File: config.mk
export PLATFORM = asap7
export DESIGN_NAME = muldiv_hilo_unit
export DESIGN_NICKNAME = d
export VERILOG_FILES = /design/src/rtl/muldiv_hilo_unit.sv
export SDC_FILE = /design/constraint.sdc
export NUM_CORES = 1
export LEC_CHECK = 0
export ABC_AREA = 0
export BUFFER_PORTS_ARGS = -buffer_cell BUFx2_ASAP7_75t_R
export CAP_MARGIN = 20
export CORE_ASPECT_RATIO = 0.9
export CORE_MARGIN = 1
export CORE_UTILIZATION = 35
export CORNER = BC
export CTS_CLUSTER_DIAMETER = 10
export CTS_CLUSTER_SIZE = 8
export DETAILED_ROUTE_END_ITERATION = 6
export PLACE_DENSITY = 0.51
export SYNTH_ARGS = -nofsm -noshare
export SYNTH_HDL_FRONTEND = slang
export SYNTH_SLANG_ARGS = --single-unit
File: constraint.sdc
# times in ps, capacitances in fF
create_clock -name clk -period 1680 [get_ports clk]
set_clock_uncertainty 10 [all_clocks]
set_input_delay 336 -clock clk [delete_from_list [all_inputs] [get_ports clk]]
set_output_delay 336 -clock clk [all_outputs]
set_load 0.5 [all_outputs]
File: src/rtl/muldiv_hilo_unit.sv
// Iterative multiply/divide engine with the HI/LO register pair for mfhi/mflo/mthi/mtlo.
// One shift-add or restoring-subtract step per cycle on magnitudes; signs are applied in FIX.
module muldiv_hilo_unit #(
  parameter int WIDTH = 32
) (
  input  logic             clk,
  input  logic             rst,
  input  logic             start,
  input  logic [1:0]       op,
  input  logic [WIDTH-1:0] X,
  input  logic [WIDTH-1:0] Y,
  input  logic             hi_we,
  input  logic             lo_we,
  input  logic [WIDTH-1:0] wdata,
  output logic             busy,
  output logic             done,
  output logic             div_zero,
  output logic [WIDTH-1:0] hi,
  output logic [WIDTH-1:0] lo
);

  localparam int CW = (WIDTH > 1) ? $clog2(WIDTH) : 1;

  typedef enum logic [1:0] {
    S_IDLE = 2'd0,
    S_LOAD = 2'd1,
    S_RUN  = 2'd2,
    S_FIX  = 2'd3
  } state_t;

  state_t             state_r, state_nxt_s;
  logic [1:0]         op_r;
  logic [WIDTH-1:0]   x_r, y_r, opnd_r;
  logic [2*WIDTH-1:0] acc_r;
  logic [CW-1:0]      cnt_r;
  logic               sx_r, sy_r;

  logic               is_signed_s, is_div_s;
  logic [WIDTH-1:0]   x_abs_s, y_abs_s;
  logic [WIDTH:0]     mult_sum_s;
  logic [2*WIDTH-1:0] mult_next_s;
  logic [WIDTH:0]     div_shift_s, div_diff_s;
  logic               div_ge_s;
  logic [WIDTH-1:0]   div_rem_s;
  logic [2*WIDTH-1:0] div_next_s;
  logic [2*WIDTH-1:0] prod_s;
  logic [WIDTH-1:0]   quot_s, rem_s;
  logic [WIDTH-1:0]   res_hi_s, res_lo_s;
  logic               dz_s;

  assign is_signed_s = op_r[0];
  assign is_div_s    = op_r[1];

  // State register
  always_ff @(posedge clk or posedge rst) begin
    if (rst) begin
      state_r <= S_IDLE;
    end else begin
      state_r <= state_nxt_s;
    end
  end

  // Next-state logic
  always_comb begin
    state_nxt_s = state_r;
    case (state_r)
      S_IDLE: begin
        if (start) begin
          state_nxt_s = S_LOAD;
        end else begin
          state_nxt_s = S_IDLE;
        end
      end
      S_LOAD: state_nxt_s = S_RUN;
      S_RUN: begin
        if (cnt_r == {CW{1'b0}}) begin
          state_nxt_s = S_FIX;
        end else begin
          state_nxt_s = S_RUN;
        end
      end
      S_FIX:   state_nxt_s = S_IDLE;
      default: state_nxt_s = S_IDLE;
    endcase
  end

  // Operand magnitudes for signed ops
  always_comb begin
    x_abs_s = x_r;
    y_abs_s = y_r;
    if (is_signed_s && x_r[WIDTH-1]) begin
      x_abs_s = -x_r;
    end else begin
      x_abs_s = x_r;
    end
    if (is_signed_s && y_r[WIDTH-1]) begin
      y_abs_s = -y_r;
    end else begin
      y_abs_s = y_r;
    end
  end

  // Iteration step: acc holds {partial, multiplier} for mult, {remainder, quotient} for div
  always_comb begin
    mult_sum_s  = {1'b0, acc_r[2*WIDTH-1:WIDTH]} +
                  (acc_r[0] ? {1'b0, opnd_r} : {(WIDTH+1){1'b0}});
    mult_next_s = {mult_sum_s, acc_r[WIDTH-1:1]};
    div_shift_s = {acc_r[2*WIDTH-1:WIDTH], acc_r[WIDTH-1]};
    div_diff_s  = div_shift_s - {1'b0, opnd_r};
    // remainder < divisor keeps the trial difference within WIDTH+1 bits, so its MSB is the borrow
    div_ge_s    = ~div_diff_s[WIDTH];
    if (div_ge_s) begin
      div_rem_s = div_diff_s[WIDTH-1:0];
    end else begin
      div_rem_s = div_shift_s[WIDTH-1:0];
    end
    div_next_s  = {div_rem_s, acc_r[WIDTH-2:0], div_ge_s};
  end

  // Sign fix-up and divide-by-zero override of the final result
  always_comb begin
    dz_s     = (y_r == {WIDTH{1'b0}});
    prod_s   = acc_r;
    quot_s   = acc_r[WIDTH-1:0];
    rem_s    = acc_r[2*WIDTH-1:WIDTH];
    res_hi_s = {WIDTH{1'b0}};
    res_lo_s = {WIDTH{1'b0}};
    if (is_signed_s && (sx_r ^ sy_r)) begin
      prod_s = -acc_r;
      quot_s = -acc_r[WIDTH-1:0];
    end else begin
      prod_s = acc_r;
      quot_s = acc_r[WIDTH-1:0];
    end
    if (is_signed_s && sx_r) begin
      rem_s = -acc_r[2*WIDTH-1:WIDTH];
    end else begin
      rem_s = acc_r[2*WIDTH-1:WIDTH];
    end
    if (!is_div_s) begin
      res_hi_s = prod_s[2*WIDTH-1:WIDTH];
      res_lo_s = prod_s[WIDTH-1:0];
    end else if (dz_s) begin
      res_hi_s = x_r;
      res_lo_s = {WIDTH{1'b1}};
    end else begin
      res_hi_s = rem_s;
      res_lo_s = quot_s;
    end
  end

  // Datapath, HI/LO and status registers
  always_ff @(posedge clk or posedge rst) begin
    if (rst) begin
      op_r     <= 2'b00;
      x_r      <= {WIDTH{1'b0}};
      y_r      <= {WIDTH{1'b0}};
      opnd_r   <= {WIDTH{1'b0}};
      acc_r    <= {(2*WIDTH){1'b0}};
      cnt_r    <= {CW{1'b0}};
      sx_r     <= 1'b0;
      sy_r     <= 1'b0;
      busy     <= 1'b0;
      done     <= 1'b0;
      div_zero <= 1'b0;
      hi       <= {WIDTH{1'b0}};
      lo       <= {WIDTH{1'b0}};
    end else begin
      done <= 1'b0;
      case (state_r)
        S_IDLE: begin
          // a start in the same cycle as mthi/mtlo takes priority and drops the write
          if (start) begin
            x_r      <= X;
            y_r      <= Y;
            op_r     <= op;
            busy     <= 1'b1;
            div_zero <= 1'b0;
          end else begin
            if (hi_we) begin
              hi <= wdata;
            end
            if (lo_we) begin
              lo <= wdata;
            end
          end
        end
        S_LOAD: begin
          sx_r   <= x_r[WIDTH-1];
          sy_r   <= y_r[WIDTH-1];
          opnd_r <= is_div_s ? y_abs_s : x_abs_s;
          acc_r  <= {{WIDTH{1'b0}}, (is_div_s ? x_abs_s : y_abs_s)};
          cnt_r  <= CW'(WIDTH - 1);
        end
        S_RUN: begin
          acc_r <= is_div_s ? div_next_s : mult_next_s;
          if (cnt_r != {CW{1'b0}}) begin
            cnt_r <= cnt_r - {{(CW-1){1'b0}}, 1'b1};
          end
        end
        S_FIX: begin
          hi       <= res_hi_s;
          lo       <= res_lo_s;
          done     <= 1'b1;
          busy     <= 1'b0;
          div_zero <= is_div_s & dz_s;
        end
        default: begin
          busy <= 1'b0;
        end
      endcase
    end
  end

endmodule

==> metrics, run 1 <==
drt wl/cell=3.443 um; worst skew pair latency=72 ps; number of diodes=0; IO Count=170; Worst Path Arrival=between 600 and 700 ps; Mean Syn Cell Area=0.1279 um^2; M2 wire length=roughly 4500 um; CP Data Required Time=1723 ps; largest net degree at the start of global routing=107; GR Overflow Total=0; FILL cells=between 4k and 5k; synthesis-to-finish area growth=7.913%; Fin. Hold Viols=0; total chip power=2.774 mW; maxcap violations=0; top routing layer in use=M6; Max Fclk=1728 MHz; initial core utilization=between 30% and 40%; Cell variety after synth=53; die height=31.71 um; dpl hpwl=between 8000 and 9000 um; Slew Limit Fails=49; CTS Sinks=around 240; port bufs=169; Final Cycle Share=34.45%; post-layout minimum cycle time=578.8 ps; M4 routed WL=1272 um; commonest non-fill, non-tap cell in the layout=AO21x1; slew margin rel.=-11.08%; detailed-router iteration count before antenna repair=4; register area share after synthesis=between 20% and 30%; vias per inst=8.728; Startpoint Class=input pin; status=complete, but fails checks; # H-tree levels=2; FF+latch count, synth=238; Post-CTS Hold Fix Bufs=0; violations in the final reports=slew limit; Max clock buf depth=3; total die area=0.001110 mm^2; asr flop ratio synth=100.0%; CP Class=input pin to flop; Worst VDD drop=0.001927 V; vias=between 20k and 30k; crit-path max FO=72; Cells after Synth=about 2.7k; Primary FF master, synth=DFFASRHQNx1; first-pass GRT wire length=roughly 15000 um; number of global-route vias before repair=23.28k; Yosys warning count=1; commonest non-fill, non-tap cells in the layout=275 x AO21x1, 242 x XNOR2x2, 238 x DFFASRHQNx1, 238 x TIEHIx1, 193 x NAND2x1; share of cells above drive strength 1=39.26%; wirelength, routed=10990 um; M3 wire length=5002 um; unrepaired setup endpoints after global routing=false; critical path capture point type=flop; setup TNS=0 ps; worst min path class=flop to flop; Final setup viols=0; Remaining DRCs=0; gr usage total=11.48%; clk root buf=BUFx8; Post-CTS Setup Inserts=0; TritonCTS Buffers=37; # rows=109; core footprint=969.4 um^2; TritonCTS clock tree=done; final net count=between 3k and 4k; worst-margin pin slew=355.5 ps; clock slew at reported path FFs=around 7.6 ps; Iter 0 DRT Violations=773; Placer Congestion=0.6066; post-CTS sizing=0; die width=around 35 um; Post-DRT Antenna Nets=0; PwrDens=around 7500 mW/mm^2; mapped cell area=343.3 um^2; Leak=223.0 nW
[layout make-up]
class	instances	area, um^2	area share (%)
Inverter	184	8.194	2.212
Tap cell	273	7.961	2.149
Timing Repair Buffer	185	14.89	4.019
Tie cell	238	10.41	2.810
Sequential cell	238	90.22	24.36
Multi-Input combinational cell	2028	226.4	61.12
Clock inverter	4	0.4374	0.1181
Clock buffer	42	11.93	3.220
[sequential cells by signal, indices dropped and copies added, names as in the netlist]
name      cells
y_r          32
state_r       2
done          1
sy_r          1
div_zero      1
x_r          32
op_r          2
busy          1
acc_r        64
cnt_r         5
sx_r          1
hi           32
opnd_r       32
lo           32
[path summary, 6_finish.rpt]
path	from	endpoint	slack [ps]	depth (start not counted)
worst max-delay path	start	x_r[3]$_DFFE_PP0P_	1101	6
worst min-delay path	lo[24]$_DFFE_PP0P_	lo[24]$_DFFE_PP0P_	29	1
worst max register to register	acc_r[0]$_DFFE_PP0P_	acc_r[61]$_DFFE_PP0P_	1166	13
worst min register to register	lo[24]$_DFFE_PP0P_	lo[24]$_DFFE_PP0P_	29	1
max in group asynchronous	rst	y_r[18]$_DFFE_PP0P_	1183	5
min in group asynchronous	rst	x_r[10]$_DFFE_PP0P_	266	2
[worst max-delay path, cell delays in order]
cell     delay [ps]
BUFx2            12
INVx1            13
OR2x4            37
BUFx3            78
NAND2x1          24
OA21x2           19
[power breakdown]
group | internal [mW] | switching, mW | total (mW)
Clock | 0.200 | 0.106 | 0.306
Sequential | 0.371 | 0.240 | 0.612
Combinational | 1.02 | 0.834 | 1.86
Total | 1.59 | 1.18 | 2.77
[per-layer routing]
metal | vias up | GRT usage [%]
M1 | 9626 | -
M2 | 16090 | 28.98
M3 | 1979 | 21.77
M4 | 165 | 3.986
M5 | 4 | 1.397
M6 | 0 | 0
M7 | - | 0
[per-stage QoR]
| stage | hold slack (ps) | instance area, um^2 | instances | setup slack [ps] | util (%) |
|---|---|---|---|---|---|
| global placement | 28.26 | 356.6 | 3141 | 1063 | 36.79 |
| CTS | 29.02 | 370.1 | 3191 | 1137 | 38.18 |
| detailed placement | 28.80 | 357.7 | 3145 | 1064 | 36.90 |
| finish | 28.73 | 370.4 | 3192 | 1101 | 38.21 |
| floorplan | 26.87 | 353.6 | 2921 | 881.8 | - |
| global route | 30.65 | 370.4 | 3192 | 1100 | 38.21 |
[cell families after synthesis]
logic type,Yosys count,share of synthesized area (%)
and+or+nand+nor,849,22.90
adders and majority gates,27,1.075
xor gates and xnor gates,287,13.44
AOI/OAI and AO/OA,865,28.51
buffers and inverters,417,7.777
DFF,238,26.28
other,1,0.01274
[synthesized netlist by cell type, drive strengths merged (10+ instances only)]
cell / instances / share of area [%]
AND4: 54 / 1.6
MAJ: 25 / 0.96
XNOR2: 250 / 12
AO21: 275 / 7.0
XOR2: 37 / 1.7
OA211: 115 / 3.9
OA22: 10 / 0.42
OA222: 17 / 0.87
OR3: 80 / 2.0
NAND2: 196 / 5.0
AND3: 117 / 3.0
NOR3: 11 / 0.51
DFFASRHQN: 238 / 26
OR4: 22 / 0.65
AND5: 23 / 1.0
OR2: 71 / 1.8
AO22: 19 / 0.73
NOR2: 94 / 2.4
AO32: 17 / 0.58
OA21: 182 / 5.4
AOI21: 81 / 2.8
AO221: 56 / 2.4
INV: 184 / 2.4
AOI211: 15 / 0.76
BUF: 233 / 5.4
OAI21: 27 / 0.92
AND2: 168 / 4.3
Note: power is estimated with default switching activity, not from simulation.
==> run 2, diff against run 1 <==
--- a/config.mk
+++ b/config.mk
@@ -5,7 +5,7 @@
 export SDC_FILE = /design/constraint.sdc
 export NUM_CORES = 1
 export LEC_CHECK = 0
-export ABC_AREA = 0
+export ABC_AREA = 1
 export BUFFER_PORTS_ARGS = -buffer_cell BUFx2_ASAP7_75t_R
 export CAP_MARGIN = 20
 export CORE_ASPECT_RATIO = 0.9
==> constraint.sdc (replaced) <==
# times in ps, capacitances in fF
create_clock -name clk -period 550 [get_ports clk]
set_clock_uncertainty 10 [all_clocks]
set_input_delay 110 -clock clk [delete_from_list [all_inputs] [get_ports clk]]
set_output_delay 110 -clock clk [all_outputs]
set_load 0.5 [all_outputs]
==> metrics, run 2 <==
clock share of power=10.8%; top cells by area, synth=DFFASRHQNx1 24%, OAI21x1 9.3%, NAND2x1 8.1%; setup TNS=0 ps; CP Data Required Time=597 ps; initial core utilization=35.21%; Max Fclk=2288 MHz; die width=36.63 um; final net count=3633; vias per inst=between 7 and 8; Primary FF master, synth=DFFASRHQNx1; TritonCTS clock tree=done; commonest cells in the netlist=399 x INVx1, 348 x NAND2x1, 345 x NOR2x1; Startpoint Class=flop; reg-to-reg endpoint=acc_r[60]$_DFFE_PP0P_; TritonCTS Buffers=38; clock slew at reported path FFs=8 ps; max reg flops=64; vias=30.42k; Crit. Startpoint=acc_r[0]$_DFFE_PP0P_; maxcap violations=0; Reg2Reg Depth=12; clk root buf=BUFx8; crit-path max FO=23; Gate power share=70.0%; Post-DRT Antenna Nets=0; Hold Crit Depth=1; Mean Syn Cell Area=0.1168 um^2; Max clock buf depth=3; worst r2r src=acc_r[0]$_DFFE_PP0P_; port bufs=roughly 170; slew margin rel.=3.366%; worst skew pair latency=75 ps; core footprint=0.001073 mm^2; leading area contributor after synthesis=DFFASRHQNx1; Remaining DRCs=0; worst min path class=flop to flop; dpl hpwl=approximately 10000 um; Worst Path Arrival=484 ps; Post-CTS Setup Inserts=0; FF+latch count, synth=238; unrepaired setup endpoints after global routing=false; WHS Endpoint=hi[1]$_DFFE_PP0P_; NetSw=4.602 mW; Post-CTS Hold Fix Bufs=0; share of cells above drive strength 1=23.12%; GR Overflow Total=0; total die area=~0.0012 mm^2; Final Cycle Share=79.47%; Synth top area share=23.88%; CTS Sinks=238; FILL cells=approximately 5.7k; drt wl/cell=~3.3 um; Leak=233.3 nW; switching power share of the total=50.94%; Yosys warning count=1; mapped cell area=around 380 um^2; Placer Congestion=0.6358; number of global-route vias before repair=between 20k and 30k; status=complete, no violations; Worst R2R Setup Slack=113 ps; Final setup viols=0; detailed-router iteration count before antenna repair=4; post-layout minimum cycle time=437.1 ps; commonest non-fill, non-tap cells in the layout=394 x INVx1, 348 x NAND2x1, 343 x NOR2x1; worst-margin pin slew=around 310 ps; PwrDens=22030 mW/mm^2; first-pass GRT wire length=~18000 um; asr flop ratio synth=between 90% and 100%; wirelength, routed=12600 um; # rows=115; synthesis-to-finish area growth=8.544%; register area share after synthesis=around a quarter; Fin. Hold Viols=0; largest register by flop count=acc_r; CP Class=flop to flop; Placed Area=between 300 and 400 um^2; Worst VDD drop=~0.0056 V; number of diodes=0; critical path capture point type=flop; most frequent cell after synthesis=INVx1; commonest non-fill, non-tap cell in the layout=INVx1; die height=33.17 um; IO Count=170; design area=410.1 um^2; sequential share of power=19.2%; post-CTS sizing=0; # H-tree levels=2; Cells after Synth=between 3k and 4k; Iter 0 DRT Violations=~660; Cell Int Power=4.431 mW; gr usage total=12.08%; Slew Limit Fails=0; largest net degree at the start of global routing=91; Cell variety after synth=45; Worst Hold Launch=hi[1]$_DFFE_PP0P_
## run 2: metrics by stage
stage / power [mW] / hold slack [ps] / worst slack [ps] / cells / utilization [%]
floorplan: 7.041 / 28.04 / 208.2 / 3473 / -
global placement: 7.967 / 29.32 / 124.2 / 3775 / 36.95
detailed placement: 7.959 / 29.40 / 127.4 / 3776 / 36.98
CTS: 8.945 / 29.59 / 127.2 / 3826 / 38.22
global route: 9.302 / 30.42 / 105.4 / 3826 / 38.22
finish: 9.034 / 29.88 / 112.9 / 3826 / 38.22
## run 2: layout make-up
class / instances / area (um^2) / share of cell area [%]
Tie cell: 238 / 10.41 / 2.538
Timing Repair Buffer: 209 / 16.52 / 4.028
Tap cell: 288 / 8.398 / 2.048
Sequential cell: 238 / 90.22 / 22.00
Inverter: 422 / 18.98 / 4.629
Multi-Input combinational cell: 2381 / 252.3 / 61.53
Clock inverter: 6 / 0.9185 / 0.2240
Clock buffer: 44 / 12.31 / 3.001
## run 2: worst max-delay path by stage
stage	to	slack [ps]	cells after the start
after floorplan	acc_r[0]$_DFFE_PP0P_	208	1
after global placement	acc_r[60]$_DFFE_PP0P_	124	12
after detailed placement	acc_r[60]$_DFFE_PP0P_	127	12
after CTS	acc_r[60]$_DFFE_PP0P_	127	12
after global routing	acc_r[60]$_DFFE_PP0P_	105	12
final	acc_r[60]$_DFFE_PP0P_	113	12
## run 2: power by group through the flow
stage                     Clock (mW)  Combinational, mW  Sequential (mW)
after floorplan                    0               5.61             1.43
after global placement             0               6.24             1.73
after detailed placement           0               6.23             1.73
after CTS                      0.985               6.24             1.72
after global routing            1.01               6.53             1.75
final                          0.978               6.32             1.73
## run 2: worst max-delay path: stages (launching register included)
cell and delay, ps:
DFFASRHQNx1 113, INVx3 64, AND3x1 40, NOR2x1 28, NAND2x1 29, NOR2x1 17
AOI21x1 15, NAND2x1 10, OAI21x1 14, XOR2x2 24, NOR2x1 9, OAI21x1 9
NAND2x1 11
## run 2: cell families after synthesis
logic type / count (synthesis) / share of synthesized area, %
AOI/OAI and AO/OA: 1088 / 31.25
other: 1 / 0.01158
buffers and inverters: 616 / 9.381
xor gates and xnor gates: 173 / 7.355
DFF: 238 / 23.88
and+or+nand+nor: 1117 / 27.98
adders and majority gates: 3 / 0.1428
## run 2: routing by layer
layer,global-route usage (%),wire [um],part of all wire (%)
M3,21.62,5465,43
M4,4.725,1428,11
M6,0,0,0
M2,31.33,5459,43
M5,1.722,247,2.0
M7,0,0,0
==> run 3, diff against run 2 <==
--- a/config.mk
+++ b/config.mk
@@ -15,7 +15,7 @@
 export CTS_CLUSTER_DIAMETER = 10
 export CTS_CLUSTER_SIZE = 8
 export DETAILED_ROUTE_END_ITERATION = 6
-export PLACE_DENSITY = 0.51
+export PLACE_DENSITY = 0.53
 export SYNTH_ARGS = -nofsm -noshare
 export SYNTH_HDL_FRONTEND = slang
 export SYNTH_SLANG_ARGS = --single-unit
==> constraint.sdc (replaced) <==
# times in ps, capacitances in fF
create_clock -name clk -period 350 [get_ports clk]
set_clock_uncertainty 10 [all_clocks]
set_input_delay 70 -clock clk [delete_from_list [all_inputs] [get_ports clk]]
set_output_delay 70 -clock clk [all_outputs]
set_load 0.5 [all_outputs]
==> metrics, run 3 (synthesized netlist as in run 2, its figures left out) <==
vias per inst=between 7 and 8; vias=31.10k; Crit. Startpoint=acc_r[0]$_DFFE_PP0P_; GR Overflow Total=0; commonest non-fill, non-tap cell in the layout=INVx1; WP buf/inv=4; commonest non-fill, non-tap cells in the layout=394 x INVx1, 348 x NAND2x1, 343 x NOR2x1; Worst Path Arrival=380 ps; worst skew pair latency=72 ps; Slew Limit Fails=0; Leak=246.7 nW; Post-CTS Hold Fix Bufs=66; PwrDens=33620 mW/mm^2; Max stage delay on crit path=roughly 44 ps; crit-path max FO=17; Post-CTS Setup Inserts=0; maxcap violations=0; worst hold margin=6.726 ps; Worst Hold Launch=wdata[14]; initial core utilization=35.21%; detailed-router iteration count before antenna repair=5; largest register by flop count=acc_r; CP Class=flop to flop; # rows=~120; largest net degree at the start of global routing=about 90; wirelength, routed=between 10000 and 15000 um; Layout Cells excl Fill=4004; TritonCTS clock tree=done; worst-margin pin slew=~220 ps; drt wl/cell=3.094 um; post-CTS sizing=0; CP most frequent cell=OAI21x1; TritonCTS Buffers=36; gr usage total=a little under an eighth; FILL cells=5718; Max clock buf depth=3; Final setup viols=0; Fin. Hold Viols=0; IO Count=170; Crit path max-delay family=compound AO/OA/AOI/OAI gates; Remaining DRCs=0; clk root buf=BUFx8; Max Fclk=just under 3000 MHz; number of global-route vias before repair=26.22k; critical path capture point type=flop; final net count=~3.8k; Post-DRT Antenna Nets=0; unrepaired setup endpoints after global routing=false; Placer Congestion=0.6236; first-pass GRT wire length=between 15000 and 20000 um; worst r2r src=acc_r[0]$_DFFE_PP0P_; status=complete, no violations; critical-path cell list=BUFx6f -> BUFx3 -> NOR2x1 -> XOR2x2 -> NAND2x1 -> OAI21x1 -> INVx1 -> OAI21x1 -> INVx1 -> OAI21x1 -> OAI21x1 -> AOI21x1 -> AOI21x1 -> OAI21x1; CTS Sinks=238; Worst VDD drop=0.007969 V; slew margin rel.=32.51%; number of diodes=0; total die area=0.001215 mm^2; die height=33.17 um; core footprint=0.001073 mm^2; synthesis-to-finish area growth=12.70%; Iter 0 DRT Violations=613; # H-tree levels=2; Final Cycle Share=a little under 100%; dpl hpwl=10120 um; port bufs=169; CP max-delay cell=DFFASRHQNx1; post-layout minimum cycle time=338.7 ps; worst min path class=input pin to flop; Startpoint Class=flop; share of cells above drive strength 1=26.80%; CP Data Required Time=391 ps; clock slew at reported path FFs=8 ps; max reg flops=64; die width=roughly 37 um; Cells after DPL=3890; setup TNS=0 ps
## run 3: where the power goes
group,internal (mW),switching [mW],leakage [nW]
Clock,0.965,0.522,12.4
Combinational,4.36,5.99,207
Sequential,1.77,0.705,27.7
## run 3: routing by layer
metal	track usage, %	up-vias	wire length [um]
M4	3.892	184	1334
M7	0	-	0
M6	0	0	0
M3	22.22	1943	5572
M1	-	11250	-
M2	30.90	17730	5272
M5	1.357	2	207
## run 3: final timing paths
path                                         end  slack (ps)  cells after the start
max                        acc_r[61]$_DFFE_PP0P_          11                     14
min                           hi[14]$_DFFE_PP0P_           7                      3
max reg2reg                acc_r[61]$_DFFE_PP0P_          11                     14
min reg2reg                   lo[17]$_DFFE_PP0P_          30                      1
max in group asynchronous   acc_r[0]$_DFFE_PP0P_         174                      5
min in group asynchronous   cnt_r[1]$_DFFE_PP0P_           9                      3
## run 3: worst reg2reg max path, stage delays in order (launching register included)
cell and delay, ps:
DFFASRHQNx1 44, BUFx6f 21, BUFx3 33, NOR2x1 22
XOR2x2 35, NAND2x1 21, OAI21x1 19, INVx1 16
OAI21x1 17, INVx1 16, OAI21x1 14, OAI21x1 9
AOI21x1 16, AOI21x1 14, OAI21x1 10
## run 3: area by class of cell
| class | count | area (um^2) | area share, % |
|---|---|---|---|
| Multi-Input combinational cell | 2381 | 252.3 | 59.26 |
| Sequential cell | 238 | 90.22 | 21.19 |
| Timing Repair Buffer | 391 | 32.57 | 7.649 |
| Inverter | 422 | 18.98 | 4.458 |
| Clock buffer | 44 | 11.96 | 2.808 |
| Tie cell | 238 | 10.41 | 2.445 |
| Tap cell | 288 | 8.398 | 1.972 |
| Clock inverter | 2 | 0.9331 | 0.2191 |
## run 3: through the flow
stage               util (%)  power (mW)  setup slack (ps)  area [um^2]
global route           39.68       14.76             5.778        425.8
CTS                    39.64       14.23             19.08        425.4
global placement       37.99       12.70             29.16        407.7
detailed placement     37.99       12.71             25.96        407.7
floorplan                  -       11.06             46.59        388.2
finish                 39.68       14.32             11.27        425.8
